`src/rtl/bitmask_decoder_16_if.sv`:
```
// Stream interface for bitmask_decoder_16: position beats in, reconstructed mask words out.
interface bitmask_decoder_16_if #(
   parameter int WIDTH = 16,
   parameter int IDX_W = 4,
   parameter int CNT_W = 5
);
   logic             in_valid;
   logic             in_ready;
   logic [IDX_W-1:0] in_pos;
   logic             in_zero;
   logic             in_last;
   logic             out_valid;
   logic             out_ready;
   logic [WIDTH-1:0] out_mask;
   logic [CNT_W-1:0] out_cnt;
   logic             out_err;

   modport master (
      output in_valid, in_pos, in_zero, in_last, out_ready,
      input  in_ready, out_valid, out_mask, out_cnt, out_err
   );

   modport slave (
      input  in_valid, in_pos, in_zero, in_last, out_ready,
      output in_ready, out_valid, out_mask, out_cnt, out_err
   );
endinterface

```
`src/rtl/bitmask_decoder_16.sv`:
```
// Rebuilds 16-bit bitmasks from a stream of leading-one positions (pos 0 = bit 15).
// Optional duplicate-position detection on out_err: define BITMASK_DUP_CHECK_EN.
module bitmask_decoder_16 #(
   parameter int WIDTH = 16,
   parameter int IDX_W = 4,
   parameter int CNT_W = 5
) (
   input logic                 clk,
   input logic                 reset,
   bitmask_decoder_16_if.slave bus
);

   typedef enum logic {S_IDLE, S_ACC} state_t;

   state_t           state;
   logic [WIDTH-1:0] acc;
   logic [WIDTH-1:0] acc_base;
   logic [WIDTH-1:0] bit_sel;
   logic [WIDTH-1:0] acc_next;
   logic             in_ready;
   logic             accept;
   logic             out_valid_q;
   logic [WIDTH-1:0] out_mask_q;
   logic [CNT_W-1:0] out_cnt_q;

   function automatic logic [CNT_W-1:0] popcount(input logic [WIDTH-1:0] v);
      logic [CNT_W-1:0] c;
      c = '0;
      for (int unsigned i = 0; i < WIDTH; i++) c = c + CNT_W'(v[i]);
      return c;
   endfunction

   // Only a last beat needs the output register, so only it can stall.
   always_comb in_ready = !(bus.in_last && out_valid_q && !bus.out_ready);
   always_comb accept   = bus.in_valid && in_ready;

   always_comb begin
      bit_sel = '0;
      for (int unsigned i = 0; i < WIDTH; i++) begin
         if (!bus.in_zero && bus.in_pos == IDX_W'(i)) bit_sel[WIDTH-1-i] = 1'b1;
      end
   end

   always_comb acc_base = (state == S_ACC) ? acc : '0;
   always_comb acc_next = acc_base | bit_sel;

`ifdef BITMASK_DUP_CHECK_EN
   logic dup;
   logic out_err_q;
   logic collision;

   always_comb collision = |(acc_base & bit_sel);

   always_ff @(posedge clk) begin
      if (reset) begin
         dup       <= 1'b0;
         out_err_q <= 1'b0;
      end else if (accept) begin
         if (bus.in_last) begin
            out_err_q <= dup | collision;
            dup       <= 1'b0;
         end else begin
            dup <= dup | collision;
         end
      end
   end

   assign bus.out_err = out_err_q;
`else
   assign bus.out_err = 1'b0;
`endif

   always_ff @(posedge clk) begin
      if (reset) begin
         state       <= S_IDLE;
         acc         <= '0;
         out_valid_q <= 1'b0;
         out_mask_q  <= '0;
         out_cnt_q   <= '0;
      end else begin
         if (out_valid_q && bus.out_ready) out_valid_q <= 1'b0;
         // A last beat loading in the handshake cycle overrides the clear above.
         if (accept) begin
            if (bus.in_last) begin
               out_mask_q  <= acc_next;
               out_cnt_q   <= popcount(acc_next);
               out_valid_q <= 1'b1;
               acc         <= '0;
               state       <= S_IDLE;
            end else begin
               acc   <= acc_next;
               state <= S_ACC;
            end
         end
      end
   end

   assign bus.in_ready  = in_ready;
   assign bus.out_valid = out_valid_q;
   assign bus.out_mask  = out_mask_q;
   assign bus.out_cnt   = out_cnt_q;

endmodule

```
`src/flat_wrapper.sv`:
```
// flat-port wrapper written by rule: the top's interface ports become plain ports
module bitmask_decoder_16_flat 
#(
   parameter int WIDTH = 16,
   parameter int IDX_W = 4,
   parameter int CNT_W = 5
)
  (clk, reset, bus_in_valid, bus_in_pos, bus_in_zero, bus_in_last, bus_out_ready, bus_in_ready, bus_out_valid, bus_out_mask, bus_out_cnt, bus_out_err);
  bitmask_decoder_16_if #(.WIDTH(WIDTH), .IDX_W(IDX_W), .CNT_W(CNT_W)) bus_i ();
  input logic clk;
  input logic reset;
  input wire logic [$bits(bus_i.in_valid)-1:0] bus_in_valid;
  input wire logic [$bits(bus_i.in_pos)-1:0] bus_in_pos;
  input wire logic [$bits(bus_i.in_zero)-1:0] bus_in_zero;
  input wire logic [$bits(bus_i.in_last)-1:0] bus_in_last;
  input wire logic [$bits(bus_i.out_ready)-1:0] bus_out_ready;
  output wire logic [$bits(bus_i.in_ready)-1:0] bus_in_ready;
  output wire logic [$bits(bus_i.out_valid)-1:0] bus_out_valid;
  output wire logic [$bits(bus_i.out_mask)-1:0] bus_out_mask;
  output wire logic [$bits(bus_i.out_cnt)-1:0] bus_out_cnt;
  output wire logic [$bits(bus_i.out_err)-1:0] bus_out_err;
  assign bus_i.in_valid = bus_in_valid;
  assign bus_i.in_pos = bus_in_pos;
  assign bus_i.in_zero = bus_in_zero;
  assign bus_i.in_last = bus_in_last;
  assign bus_i.out_ready = bus_out_ready;
  assign bus_in_ready = bus_i.in_ready;
  assign bus_out_valid = bus_i.out_valid;
  assign bus_out_mask = bus_i.out_mask;
  assign bus_out_cnt = bus_i.out_cnt;
  assign bus_out_err = bus_i.out_err;
  bitmask_decoder_16 #(.WIDTH(WIDTH), .IDX_W(IDX_W), .CNT_W(CNT_W)) u_core (.clk(clk), .reset(reset), .bus(bus_i));
endmodule
```
`config.mk`:
```
export PLATFORM = asap7
export DESIGN_NAME = bitmask_decoder_16_flat
export DESIGN_NICKNAME = d
export VERILOG_FILES = /design/src/rtl/bitmask_decoder_16_if.sv /design/src/rtl/bitmask_decoder_16.sv /design/src/flat_wrapper.sv
export SDC_FILE = /design/constraint.sdc
export NUM_CORES = 1
export LEC_CHECK = 0
export BUFFER_PORTS_ARGS = -buffer_cell BUFx3_ASAP7_75t_R
export CAP_MARGIN = 40
export CORE_AREA = 1.2 1.2 7 12.9
export CORNER = TC
export CTS_CLUSTER_SIZE = 16
export DETAILED_ROUTE_END_ITERATION = 16
export DIE_AREA = 0 0 8.2 14.1
export PLACE_DENSITY = 0.73
export RECOVER_POWER = 50
export SYNTH_ARGS = -nofsm -noshare
export SYNTH_HDL_FRONTEND = slang
export SYNTH_SLANG_ARGS = --single-unit
```
`constraint.sdc`:
```
# times in ps, capacitances in fF
create_clock -name clk -period 640 [get_ports clk]
set_clock_uncertainty 20 [all_clocks]
set_input_delay 64 -clock clk [delete_from_list [all_inputs] [get_ports clk]]
set_output_delay 64 -clock clk [all_outputs]
set_load 2 [all_outputs]
```
Yosys cells after proc, flatten, opt, wreduce, memory -nomap -nowiden
Index checks and enable logic that the tools add are counted.
{ "totals": {"in_bits": 10, "out_inout_bits": 24, "wordCells": 83, "ff_bits": 39} }
{ "classes": {"eq_ne": 15, "n_reduce_logical": 25, "bitwise_logic": 1, "addsub": 15, "n_mux": 22} }
{ "op_table": {"columns": ["operator", "count"], "rows": [
  ["$add 5x1->5", 14],
  ["$eq 4x4->1 const B", 8],
  ["$mux 16", 2],
  ["$logic_and 1x1->1", 20],
  ["$mux 1", 20],
  ["$eq 4x3->1 const B", 4],
  ["$or 16x16->16", 1],
  ["$eq 4x2->1 const B", 2],
  ["$eq 4x1->1 const B", 1],
  ["$logic_not 4->1", 1],
  ["$logic_not 1->1", 3],
  ["$add 1x1->2", 1],
  ["$reduce_and 2->1", 1]
]} }

Longest topological paths before layout
Gate-level depths: netlist of run 1.
{ "logic_depth": {"word_depth": 19, "ltp_mapped": 20, "mapped_depth_nobuf": 19} }

Least setup slack after synthesis of run 1
Ideal clock, no wire load.
{ "synth_timing": {"kind": "input -> register", "start": "in bus_in_pos[1]", "end": "reg u_core.out_cnt_q[3] (netlist: u_core.bus.out_cnt[3])", "cell_stages": 20, "setup_time_ps": 20.9, "n_path_buf": 2, "slack_ps": -29.1, "required_ps": 599.1, "t_arrival_ps": 628.1, "cell_sequence": "BUFx3 > NOR2x1 > NAND2x1 > OA22x2 > BUFx2 > FAx1 > FAx1 > INVx1 > FAx1 > INVx1 > FAx1 > INVx1 > FAx1 > MAJx2 > INVx1 > OR3x1 > AOI21x1 > OR4x1 > OR3x1 > AOI21x1"} }
{ "synth_via": {"elab_chain_len": 19, "elab_cells_between_ends": 64, "cone_classes": "add/sub (15); eq/ne (15); mux (16); bitwise (1); reduce/logical (17)"} }
{ "synth_rtl": {"columns": ["element", "line", "rtl"], "rows": [
  ["from (decl)", "flat_wrapper.sv:13", "input wire logic [$bits(bus_i.in_pos)-1:0] bus_in_pos;"],
  ["$eq 4x4->1", "bitmask_decoder_16.sv:40", "if (!bus.in_zero && bus.in_pos == IDX_W'(i)) bit_sel[WIDTH-1-i] = 1'b1;"],
  ["$logic_and 1x1->1", "bitmask_decoder_16.sv:40", null],
  ["$mux 1", "bitmask_decoder_16.sv:40", null],
  ["$or 16x16->16 (*)", "bitmask_decoder_16.sv:45", "always_comb acc_next = acc_base | bit_sel;"],
  ["$add 1x1->2", "bitmask_decoder_16.sv:29", "for (int unsigned i = 0; i < WIDTH; i++) c = c + CNT_W'(v[i]);"],
  ["$add 5x1->5 (13 in series)", "bitmask_decoder_16.sv:29", null],
  ["$add 5x1->5 (*)", "bitmask_decoder_16.sv:29", null],
  ["to (signal assigned)", "bitmask_decoder_16.sv:86", "out_cnt_q <= popcount(acc_next);"],
  ["to (decl)", "bitmask_decoder_16.sv:24", "logic [CNT_W-1:0] out_cnt_q;"]
]} }
Every way passes the cells marked *; elsewhere a longest branch is shown, timed or not.
A chain may end at the register's enable or synchronous reset.

Final worst setup path of run 1
{ "layout_timing": {"start": "reg u_core.state", "end": "reg u_core.out_cnt_q[3] (netlist: u_core.bus.out_cnt[3])"} }
{ "layout_via": {"elab_cells_between_ends": 17, "cone_classes": "add/sub (15); mux (1); bitwise (1)"} }
{ "layout_lines": {"columns": ["element", "line", "rtl"], "rows": [
  ["from (decl)", "bitmask_decoder_16.sv:15", "state_t state;"],
  ["from (signal assigned)", "bitmask_decoder_16.sv:75", "state <= S_IDLE;"],
  ["from (signal assigned)", "bitmask_decoder_16.sv:89", "state <= S_IDLE;"],
  ["from (signal assigned)", "bitmask_decoder_16.sv:92", "state <= S_ACC;"],
  ["$mux 16", "bitmask_decoder_16.sv:44", "always_comb acc_base = (state == S_ACC) ? acc : '0;"],
  ["$or 16x16->16", "bitmask_decoder_16.sv:45", null],
  ["via u_core.acc_next[6]", "bitmask_decoder_16.sv:19", "logic [WIDTH-1:0] acc_next;"],
  ["$add 5x1->5 (10 in series)", "bitmask_decoder_16.sv:29", null]
]} }
The timed path passes the listed nets, and every way through them passes these cells.

==> results of run 1 <==
registers in the layout (all words and copies together) (netlist names):
signal / cells
u_core.bus.out_cnt: 5
u_core.bus.out_mask: 16
u_core.bus.out_valid: 1
u_core.state: 1
u_core.acc: 16
cells in the mapped netlist, drive strengths merged:
master	count
AND5	2
BUF	18
FA	10
TIELO	1
OR3	6
AOI22	1
OR4	3
XOR2	1
MAJ	1
XNOR2	4
NOR2	13
AO31	2
DFFHQN	39
NAND2	21
AND4	5
AND3	4
OR2	7
OA21	11
INV	53
OA211	18
AOI21	5
AND2	20
OAI22	14
OAI21	1
AO21	2
AO32	2
OA22	5
NAND3	2
AO22	1
routing by layer:
metal	up-vias	GRT usage	routed length [um]
M1	982	-	-
M2	1299	0.129	198
M3	86	0.175	371
M4	33	0.0196	31
M5	0	0.0461	46
M6	0	0	0
M7	-	0	0
critical path: stages, from the launching register on:
cell and delay, ps:
DFFHQNx1_ASAP7_75t_R 68, BUFx4f_ASAP7_75t_R 38, OAI22x1_ASAP7_75t_R 28, FAx1_ASAP7_75t_R 63, INVx1_ASAP7_75t_R 21, FAx1_ASAP7_75t_R 63
INVx1_ASAP7_75t_R 19, FAx1_ASAP7_75t_R 38, INVx1_ASAP7_75t_R 17, FAx1_ASAP7_75t_R 50, INVx1_ASAP7_75t_R 18, FAx1_ASAP7_75t_R 26
MAJx2_ASAP7_75t_R 41, INVx1_ASAP7_75t_R 10, OR3x1_ASAP7_75t_R 18, AOI21x1_ASAP7_75t_R 9, OR4x1_ASAP7_75t_R 38, OR3x1_ASAP7_75t_R 33
AOI21x1_ASAP7_75t_R 12
kinds of logic (layout without fill, tap and decap cells):
group | Yosys count | count (layout) | synth area share
adders and majority gates | 11 | 11 | 0.0643
AOI/OAI and AO/OA | 62 | 62 | 0.232
and+or+nand+nor | 83 | 83 | 0.230
buffers and inverters | 71 | 132 | 0.111
xor gates and xnor gates | 5 | 5 | 0.0246
other | 1 | 1 | 0.00129
DFF | 39 | 39 | 0.337
worst paths after layout:
check                              from                    end  slack, ps  cells after the start
setup / recovery           u_core.state  u_core.bus.out_cnt[3]         -5                     18
hold / removal            bus_out_ready   u_core.bus.out_valid         14                      3
setup reg to reg           u_core.state  u_core.bus.out_cnt[3]         -5                     18
hold reg to reg   u_core.bus.out_cnt[4]  u_core.bus.out_cnt[4]         45                      2
repair_timing:
action                                 4_1_cts  5_1_grt
hold buffers                                 2        0
setup buffers                                2        3
setup endpoints to repair                    3        4
gates resized for setup                      1        1
pin swaps                                    3        3
endpoints found under the hold margin        2        0
cell type report:
| class | instances | share of cell area |
|---|---|---|
| tie | 1 | 0.00103 |
| timing repair buffer | 71 | 0.139 |
| inverter | 53 | 0.0554 |
| clock buffer | 8 | 0.0375 |
| multi-input combinational | 161 | 0.441 |
| sequential | 39 | 0.269 |
| tap | 84 | 0.0578 |
through the flow:
stage / total power, mW / utilization / cell area, um2
after floorplan: 0.102 / - / 33.9
after global placement: 0.112 / 0.624 / 40.5
after detailed placement: 0.112 / 0.624 / 40.5
after CTS: 0.188 / 0.653 / 42.4
after global routing: 0.191 / 0.653 / 42.4
final: 0.186 / 0.653 / 42.4
power by group through the flow:
stage | clock network, mW | registers [mW] | logic, mW
2_1_floorplan | 0 | 0.0792 | 0.0231
3_3_place_gp | 0 | 0.0795 | 0.0322
3_5_place_dp | 0 | 0.0795 | 0.0323
4_1_cts | 0.0785 | 0.0765 | 0.0327
5_1_grt | 0.0805 | 0.0766 | 0.0334
6_report | 0.0777 | 0.0764 | 0.0316
==> summary.md, run 1 <==
| Metric | Value |
|---|---|
| Clock transition at the register clock pins on the worst setup and hold paths after CTS | `26 ps` |
| Number of distinct library cells after synthesis | `36` |
| Pre-CTS worst setup slack | `-57.1 ps` |
| Area growth from synthesis to layout | `25.4%` |
| Vias in the first global route | `2,480` |
| Switch share | `0.241` |
| Area share of the leading cell type in the synthesized netlist | `0.337` |
| Wire length of the first global-routing pass | `1110 um` |
| Internal power consumption | `141 uW` |
| Avg Synthesized Cell Area | `between 0.1 and 0.15 um2` |
| Post-Synthesis Cell Area | `33.8 um2` |
| Final net count | `352` |
| Switching Power | `44.7 uW` |
| Transition at the pin with the smallest max-transition slack | `163 ps` |
| Violated checks | `negative setup slack` |
| Detailed Route Iter0 Violations | `35` |
| Count of final setup violators | `1` |
| Worst setup margin | `-5.24 ps` |
| Most common cell after layout, fill and taps aside | `INVx1_ASAP7_75t_R` |
| Final hold violation count | `0` |
| Max-slew headroom | `0.492` |
| Synthesis Warnings | `1` |
| Via density per instance | `5.76` |
| Setup total negative slack | `-5.24 ps` |
| Non-filler instance count after layout | `417` |
| Synthesized Nets | `292` |
| Grt ovf | `0` |
| Worst-skew pair later-pin latency | `~58 ps` |
| Width of the chip | `8.20 um` |
| Flip-flop and latch area | `roughly 11 um2` |
| Num CTS Buffers | `5` |
| Count of TritonRoute iterations in the first routing pass | `3` |
| Class of the most critical setup path | `register to register` |
| H-Tree Depth | `2` |
| #FFs+latches synth | `39` |
| Number of antenna repair diodes | `0` |
| Startpoint type of the worst setup path | `register` |
| CTS tree | `built` |
| Count of nets left with antenna violations after detail routing | `0` |
| Overall die height | `14.1 um` |
| Shortest clock period the worst path allows after layout | `around 650 ps` |
| Peak fanout along the critical path | `14` |
| DP HPWL | `522 um` |
| Total global-route track usage | `0.0764` |
| Data arrival time at the worst-slack endpoint | `674 ps` |
| DRC violation count after routing | `0` |
| Top-level port count | `34` |
| Area of the core | `about 65 um2` |
| Cells after DPL | `~400` |
| Maximum number of pins on one net before global-route repair | `37` |
| Achievable Freq | `1550 MHz` |
| Leading cell types in the layout, fill and taps excluded | `51 x INVx1_ASAP7_75t_R, 45 x BUFx3_ASAP7_75t_R, 39 x DFFHQNx1_ASAP7_75t_R` |
| Max cap viols | `0` |
| Status | `finished with violations` |
| Clk sinks | `39` |
| CTS max path bufs | `2` |
| Portion of total power attributed to the clock network | `0.418` |
| Critical path capture point type | `register` |
| Sum of routed wire length over all layers | `between 600 and 700 um` |
| Count of port buffers added during placement | `32` |
| Maximum VDD drop | `between 3 and 4 mV` |
| Largest area contributor in the netlist | `DFFHQNx1_ASAP7_75t_R` |
| Wire per inst | `1.55 um` |
| Effective utilization at floorplan | `0.520` |
| Weighted congestion reported at the end of routability-driven placement | `0.499` |
| Power per cell area | `between 4000 and 5000 nW/um2` |
| Endpoint required time on the critical path | `between 600 and 700 ps` |
| Die footprint | `116 um2` |
| Cell at the root of the clock tree | `BUFx4_ASAP7_75t_R` |
| Min-delay worst type | `input port to register` |
| Worst hold-check slack | `13.7 ps` |
| Routed vias | `2,400` |
| Final number of max-transition violations | `0` |
| Number of rows created at floorplan | `between 40 and 50` |
| Fillers | `roughly 390` |
| Proportion of layout cells with a drive suffix above 1 | `0.453` |
| Relative contribution of sequential cells to total power | `0.412` |
| RSZ-0062 raised after global routing | `yes` |
| Post-synthesis cell count | `272` |
| Leak Pwr | `40.6 nW` |
| Part of the Yosys area used for sequential elements | `0.337` |
| Area contributors post-synth | `DFFHQNx1_ASAP7_75t_R 34%, INVx1_ASAP7_75t_R 6.7%, OA211x2_ASAP7_75t_R 6.2%` |
| Area of the multi-input gates | `18.7 um2` |
| Share of power burned in combinational logic | `0.170` |
| Post-route clock period utilization | `1.01` |
Power figures use the tool's default switching activity.
==> run 2: changes to the inputs <==
--- a/config.mk
+++ b/config.mk
@@ -7,11 +7,11 @@
 export LEC_CHECK = 0
 export BUFFER_PORTS_ARGS = -buffer_cell BUFx3_ASAP7_75t_R
 export CAP_MARGIN = 40
-export CORE_AREA = 1.2 1.2 7 12.9
+export CORE_AREA = 1.2 1.2 6.9 12.6
 export CORNER = TC
 export CTS_CLUSTER_SIZE = 16
 export DETAILED_ROUTE_END_ITERATION = 16
-export DIE_AREA = 0 0 8.2 14.1
+export DIE_AREA = 0 0 8.1 13.8
 export PLACE_DENSITY = 0.73
 export RECOVER_POWER = 50
 export SYNTH_ARGS = -nofsm -noshare
==> constraint.sdc (replaced) <==
# times in ps, capacitances in fF
create_clock -name clk -period 814 [get_ports clk]
set_clock_uncertainty 20 [all_clocks]
set_input_delay 81.4 -clock clk [delete_from_list [all_inputs] [get_ports clk]]
set_output_delay 81.4 -clock clk [all_outputs]
set_load 2 [all_outputs]
==> summary.md, run 2 (same netlist as run 1, synthesis figures left out) <==
| Metric | Value |
|---|---|
| Status | `finished, final reports clean (was finished with violations)` |
| Maximum number of pins on one net before global-route repair | `37 (unchanged)` |
| Max cap viols | `0 (unchanged)` |
| RSZ-0062 raised after global routing | `no (was yes)` |
| Count of final setup violators | `0 (was 1)` |
| RR Endpoint | `u_core.bus.out_cnt[3] (unchanged)` |
| Cell at the slowest stage of the critical path | `DFFHQNx1_ASAP7_75t_R (unchanged)` |
| Endpoint required time on the critical path | `838 ps (was 669 ps)` |
| Leading cell types in the layout, fill and taps excluded | `52 x INVx1_ASAP7_75t_R, 39 x DFFHQNx1_ASAP7_75t_R, 23 x BUFx2_ASAP7_75t_R (was 51 x INVx1_ASAP7_75t_R, 45 x BUFx3_ASAP7_75t_R, 39 x DFFHQNx1_ASAP7_75t_R)` |
| Overall die height | `13.8 um (was 14.1 um)` |
| Startpoint type of the worst setup path | `register (unchanged)` |
| CTS tree | `built (unchanged)` |
| Post-route clock period utilization | `0.870 (was 1.01)` |
| Largest stage delay on the critical path | `92 ps (was 68 ps)` |
| Leak Pwr | `33.3 nW (was 40.6 nW)` |
| Count of TritonRoute iterations in the first routing pass | `3 (unchanged)` |
| Number of rows created at floorplan | `41 (was 42)` |
| Power per cell area | `2940 nW/um2 (was 4380 nW/um2)` |
| Worst-path cell chain | `INVx2 > AO32x1 > XNOR2x2 > FAx1 > FAx1 > INVx1 > FAx1 > INVx1 > FAx1 > INVx1 > FAx1 > MAJx2 > INVx1 > OR3x1 > AOI21x1 > OR4x1 > OR3x1 > AOI21x1 (was BUFx4f > OAI22x1 > FAx1 > INVx1 > FAx1 > INVx1 > FAx1 > INVx1 > FAx1 > INVx1 > FAx1 > MAJx2 > INVx1 > OR3x1 > AOI21x1 > OR4x1 > OR3x1 > AOI21x1)` |
| Most common cell after layout, fill and taps aside | `INVx1_ASAP7_75t_R (unchanged)` |
| Data arrival time at the worst-slack endpoint | `732 ps (was 674 ps)` |
| Total global-route track usage | `0.0721 (was 0.0764)` |
| Wire per inst | `1.66 um (was 1.55 um)` |
| Fillers | `371 (was 387)` |
| Sum of routed wire length over all layers | `623 um (was 647 um)` |
| Critical path's most frequent cell | `FAx1_ASAP7_75t_R` |
| Launch instance of the worst min-delay path | `reset (was bus_out_ready)` |
| Final number of max-transition violations | `0 (unchanged)` |
| Top-level port count | `34 (unchanged)` |
| Clk sinks | `39 (unchanged)` |
| Number of buffers inserted by post-CTS setup repair | `0 (was 2)` |
| Effective utilization at floorplan | `0.543 (was 0.520)` |
| Achievable Freq | `1410 MHz (was 1550 MHz)` |
| Pre-CTS worst setup slack | `75.6 ps (was -57.1 ps)` |
| Count of nets left with antenna violations after detail routing | `0 (unchanged)` |
| Worst setup margin | `106 ps (was -5.24 ps)` |
| Count of port buffers added during placement | `32 (unchanged)` |
| Class of the most critical setup path | `register to register (unchanged)` |
| Worst-skew pair later-pin latency | `55 ps (was 58 ps)` |
| Worst Hold Path EP | `u_core.bus.out_cnt[3] (was u_core.bus.out_valid)` |
| Critical path capture point type | `register (unchanged)` |
| Cells on Worst Hold Path | `2 (was 3)` |
| Routed vias | `2,238 (was 2,400)` |
| H-Tree Depth | `2 (unchanged)` |
| Max-slew headroom | `0.297 (was 0.492)` |
| Min-delay worst type | `input port to register (unchanged)` |
| Post-route M2 wirelength | `197 um (was 198 um)` |
| Number of hold buffers added after cts | `0 (was 2)` |
| DP HPWL | `494 um (was 522 um)` |
| DRC violation count after routing | `0 (unchanged)` |
| Num CTS Buffers | `5 (unchanged)` |
| Register-to-register path setup slack | `106 ps (was -5 ps)` |
| WL M4 | `32 um (was 31 um)` |
| Die footprint | `112 um2 (was 116 um2)` |
| Origin of the critical flop-to-flop path | `u_core.state (unchanged)` |
| Vias in the first global route | `2,194 (was 2,480)` |
| Reg2reg path depth | `18 (unchanged)` |
| Area growth from synthesis to layout | `12.5% (was 25.4%)` |
| Setup total negative slack | `0 ps (was -5.24 ps)` |
| DR WL M3 | `368 um (was 371 um)` |
| Transition at the pin with the smallest max-transition slack | `225 ps (was 163 ps)` |
| Weighted congestion reported at the end of routability-driven placement | `0.470 (was 0.499)` |
| Final net count | `315 (was 352)` |
| Cells resized by post-CTS repair | `0 (was 1)` |
| Number of antenna repair diodes | `0 (unchanged)` |
| Shortest clock period the worst path allows after layout | `708 ps (was 645 ps)` |
| Cell at the root of the clock tree | `BUFx4_ASAP7_75t_R (unchanged)` |
| Final hold violation count | `0 (unchanged)` |
| Via density per instance | `5.95 (was 5.76)` |
| Wire length of the first global-routing pass | `1050 um (was 1110 um)` |
| Peak fanout along the critical path | `10 (was 14)` |
| Clock transition at the register clock pins on the worst setup and hold paths after CTS | `22 ps (was 26 ps)` |
| Grt ovf | `0 (unchanged)` |
| CTS max path bufs | `2 (unchanged)` |
| Area of the core | `62.2 um2 (was 64.9 um2)` |
| Width of the chip | `8.10 um (was 8.20 um)` |
| Detailed Route Iter0 Violations | `54 (was 35)` |
| Proportion of layout cells with a drive suffix above 1 | `0.374 (was 0.453)` |
| Maximum VDD drop | `1.55 mV (was 3.82 mV)` |
==> run 2: per-layer routing <==
layer  track usage  vias to the layer above  share of wire
M1               -                      906              -
M2           0.128                     1227           0.32
M3           0.169                       80           0.59
M4          0.0198                       25          0.051
M5          0.0282                        0          0.040
M6               0                        0              0
M7               0                        -              0
==> run 2: final cells by class <==
cell class	instances	area (um2)	share of cell area
tap	82	2.39	0.0629
timing repair buffer	34	2.65	0.0698
multi-input combinational	161	18.6	0.490
clock buffer	6	0.583	0.0153
tie	1	0.0437	0.00115
inverter	53	2.33	0.0614
sequential	39	11.4	0.299
==> run 2: worst max-delay path: cells and delay by family (launching register included) <==
kind,cells,cell delay [ps]
AOI/OAI and AO/OA,3,67
and+or+nand+nor,3,92
xor gates and xnor gates,1,43
adders and majority gates,6,292
DFF,1,92
buffers and inverters,5,89
==> run 2: per-stage QoR <==
step | hold slack, ps | instance area, um2 | power, mW | utilization | cells
floorplan | 43.0 | 33.8 | 0.0803 | - | 272
global placement | 44.6 | 37.7 | 0.0853 | 0.607 | 370
detailed placement | 44.6 | 37.7 | 0.0854 | 0.607 | 370
CTS | 17.7 | 38.3 | 0.113 | 0.616 | 376
global route | 17.0 | 38.0 | 0.115 | 0.611 | 376
finish | 18.9 | 38.0 | 0.112 | 0.611 | 376
==> run 2: worst max-delay path by stage <==
stage	from	to	slack, ps	depth (start not counted)
finish	u_core.state	u_core.bus.out_cnt[3]	106	18
detailed placement	bus_in_zero	u_core.bus.out_cnt[3]	76	20
floorplan	bus_in_pos[1]	u_core.bus.out_cnt[3]	128	20
global route	u_core.state	u_core.bus.out_cnt[3]	77	18
CTS	u_core.state	u_core.bus.out_cnt[3]	102	18
global placement	bus_in_zero	u_core.bus.out_cnt[3]	88	20
==> run 2: power by group <==
part / switching (mW) / internal [mW] / leakage [nW]
clock: 0.0171 / 0.0124 / 0.665
sequential: 0.00137 / 0.0591 / 8.65
combinational: 0.0126 / 0.00905 / 24.0
==> run 3: changes to the inputs <==
==> constraint.sdc (replaced) <==
# times in ps, capacitances in fF
create_clock -name clk -period 910 [get_ports clk]
set_clock_uncertainty 20 [all_clocks]
set_input_delay 91 -clock clk [delete_from_list [all_inputs] [get_ports clk]]
set_output_delay 91 -clock clk [all_outputs]
set_load 2 [all_outputs]
==> summary.md, run 3 (same netlist as run 1, synthesis figures left out) <==
| Metric | Value |
|---|---|
| Count of final setup violators | `0 (unchanged)` |
| Data arrival time at the worst-slack endpoint | `766 ps (was 732 ps)` |
| Leading cell types in the layout, fill and taps excluded | `52 x INVx1_ASAP7_75t_R, 39 x DFFHQNx1_ASAP7_75t_R, 22 x BUFx2_ASAP7_75t_R (was 52 x INVx1_ASAP7_75t_R, 39 x DFFHQNx1_ASAP7_75t_R, 23 x BUFx2_ASAP7_75t_R)` |
| Effective utilization at floorplan | `0.543 (unchanged)` |
| Number of buffers inserted by post-CTS setup repair | `0 (unchanged)` |
| Setup total negative slack | `0 ps (unchanged)` |
| Power per cell area | `2790 nW/um2 (was 2940 nW/um2)` |
| Die footprint | `112 um2 (unchanged)` |
| Count of nets left with antenna violations after detail routing | `0 (unchanged)` |
| Class of the most critical setup path | `register to register (unchanged)` |
| Width of the chip | `8.10 um (unchanged)` |
| Grt ovf | `0 (unchanged)` |
| Launch instance of the worst min-delay path | `reset (unchanged)` |
| Clock transition at the register clock pins on the worst setup and hold paths after CTS | `24 ps (was 22 ps)` |
| Total global-route track usage | `0.0710 (was 0.0721)` |
| Transition at the pin with the smallest max-transition slack | `230 ps (was 225 ps)` |
| Post-DP Area | `37.6 um2 (was 37.7 um2)` |
| Vias in the first global route | `2,208 (was 2,194)` |
| WL M4 | `29 um (was 32 um)` |
| Via density per instance | `6.09 (was 5.95)` |
| Flip-flop and latch area | `11.4 um2 (unchanged)` |
| Maximum number of pins on one net before global-route repair | `36 (was 37)` |
| H-Tree Depth | `2 (unchanged)` |
| Detailed Route Iter0 Violations | `36 (was 54)` |
| DR WL M3 | `369 um (was 368 um)` |
| Cells resized by post-CTS repair | `0 (unchanged)` |
| Post-layout instance area | `38.2 um2 (was 38.0 um2)` |
| Routed vias | `2,297 (was 2,238)` |
| Area growth from synthesis to layout | `13.1% (was 12.5%)` |
| Maximum VDD drop | `2.07 mV (was 1.55 mV)` |
| Worst setup margin | `169 ps (was 106 ps)` |
| DRC violation count after routing | `0 (unchanged)` |
| Final number of max-transition violations | `0 (unchanged)` |
| Num CTS Buffers | `5 (unchanged)` |
| RSZ-0062 raised after global routing | `no (unchanged)` |
| Number of rows created at floorplan | `41 (unchanged)` |
| Register-to-register path setup slack | `169 ps (was 106 ps)` |
| Clk sinks | `39 (unchanged)` |
| Area of the multi-input gates | `18.6 um2 (unchanged)` |
| Final hold violation count | `0 (unchanged)` |
| RR Endpoint | `u_core.bus.out_cnt[3] (unchanged)` |
| DP HPWL | `497 um (was 494 um)` |
| Peak fanout along the critical path | `16 (was 10)` |
| Pre-CTS worst setup slack | `160 ps (was 75.6 ps)` |
| Critical path capture point type | `register (unchanged)` |
| Overall die height | `13.8 um (unchanged)` |
| Count of port buffers added during placement | `32 (unchanged)` |
| Final net count | `314 (was 315)` |
| Cells on Worst Hold Path | `2 (unchanged)` |
| Cell at the root of the clock tree | `BUFx4_ASAP7_75t_R (unchanged)` |
| Wire length of the first global-routing pass | `1040 um (was 1050 um)` |
| Min-delay worst type | `input port to register (unchanged)` |
| Weighted congestion reported at the end of routability-driven placement | `0.512 (was 0.470)` |
| Sum of routed wire length over all layers | `628 um (was 623 um)` |
| Number of hold buffers added after cts | `0 (unchanged)` |
| Worst-skew pair later-pin latency | `56 ps (was 55 ps)` |
| Fillers | `394 (was 371)` |
| Endpoint required time on the critical path | `935 ps (was 838 ps)` |
| Max cap viols | `0 (unchanged)` |
| Post-route clock period utilization | `0.815 (was 0.870)` |
| Number of antenna repair diodes | `0 (unchanged)` |
| Shortest clock period the worst path allows after layout | `741 ps (was 708 ps)` |
| Worst Hold Path EP | `u_core.bus.out_cnt[3] (unchanged)` |
| Origin of the critical flop-to-flop path | `u_core.state (unchanged)` |
| Startpoint type of the worst setup path | `register (unchanged)` |
| Achievable Freq | `1350 MHz (was 1410 MHz)` |
| Post-route M2 wirelength | `204 um (was 197 um)` |
| Proportion of layout cells with a drive suffix above 1 | `0.376 (was 0.374)` |
| Wire per inst | `1.67 um (was 1.66 um)` |
| Top-level port count | `34 (unchanged)` |
| CTS tree | `built (unchanged)` |
| Max-slew headroom | `0.280 (was 0.297)` |
| CTS max path bufs | `2 (unchanged)` |
| Reg2reg path depth | `18 (unchanged)` |
| Area of the core | `62.2 um2 (unchanged)` |
| Leak Pwr | `33.6 nW (was 33.3 nW)` |
| Most common cell after layout, fill and taps aside | `INVx1_ASAP7_75t_R (unchanged)` |
| Final total power | `107 uW (was 112 uW)` |
| Status | `finished, final reports clean (unchanged)` |
| Count of TritonRoute iterations in the first routing pass | `2 (was 3)` |
## run 3: layer usage
layer  vias up  GRT usage  part of all wire
M7           -          0                 0
M6           0          0                 0
M5           0     0.0272             0.040
M4          26     0.0188             0.046
M3          83      0.168              0.59
M2        1284      0.126              0.32
M1         904          -                 -
## run 3: cell type report
type                            count  area share
Tap cell                           82      0.0626
Timing Repair Buffer               33      0.0679
Inverter                           53      0.0610
Sequential cell                    39       0.298
Clock buffer                        8      0.0225
Multi-Input combinational cell    161       0.487
Tie cell                            1     0.00114
## run 3: how the worst max path moves through the flow
stage	startpoint	end	slack, ps
2_1_floorplan	bus_in_pos[1]	u_core.bus.out_cnt[3]	214
6_report	u_core.state	u_core.bus.out_cnt[3]	169
3_5_place_dp	bus_in_zero	u_core.bus.out_cnt[3]	160
5_1_grt	u_core.state	u_core.bus.out_cnt[3]	146
3_3_place_gp	bus_in_zero	u_core.bus.out_cnt[3]	173
4_1_cts	u_core.state	u_core.bus.out_cnt[3]	168
## run 3: where the power goes
part | internal (mW) | switching, mW
clock | 0.0167 | 0.0164
combinational | 0.00804 | 0.0111
sequential | 0.0528 | 0.00152
total | 0.0775 | 0.0290
## run 3: worst max-delay path: stages, from the launching register on
cell and delay, ps:
DFFHQNx1_ASAP7_75t_R 124, INVx2_ASAP7_75t_R 25, AO32x1_ASAP7_75t_R 52, XNOR2x2_ASAP7_75t_R 37, FAx1_ASAP7_75t_R 56, FAx1_ASAP7_75t_R 77
INVx1_ASAP7_75t_R 20, FAx1_ASAP7_75t_R 39, INVx1_ASAP7_75t_R 17, FAx1_ASAP7_75t_R 51, INVx1_ASAP7_75t_R 18, FAx1_ASAP7_75t_R 26
MAJx2_ASAP7_75t_R 41, INVx1_ASAP7_75t_R 10, OR3x1_ASAP7_75t_R 18, AOI21x1_ASAP7_75t_R 10, OR4x1_ASAP7_75t_R 39, OR3x1_ASAP7_75t_R 34
AOI21x1_ASAP7_75t_R 12
## run 3: per-stage QoR
stage	util	hold slack [ps]	std cells
global placement	0.606	44.1	369
finish	0.615	28.0	377
floorplan	-	43.0	272
detailed placement	0.606	45.5	369
CTS	0.619	26.9	377
global route	0.615	26.1	377
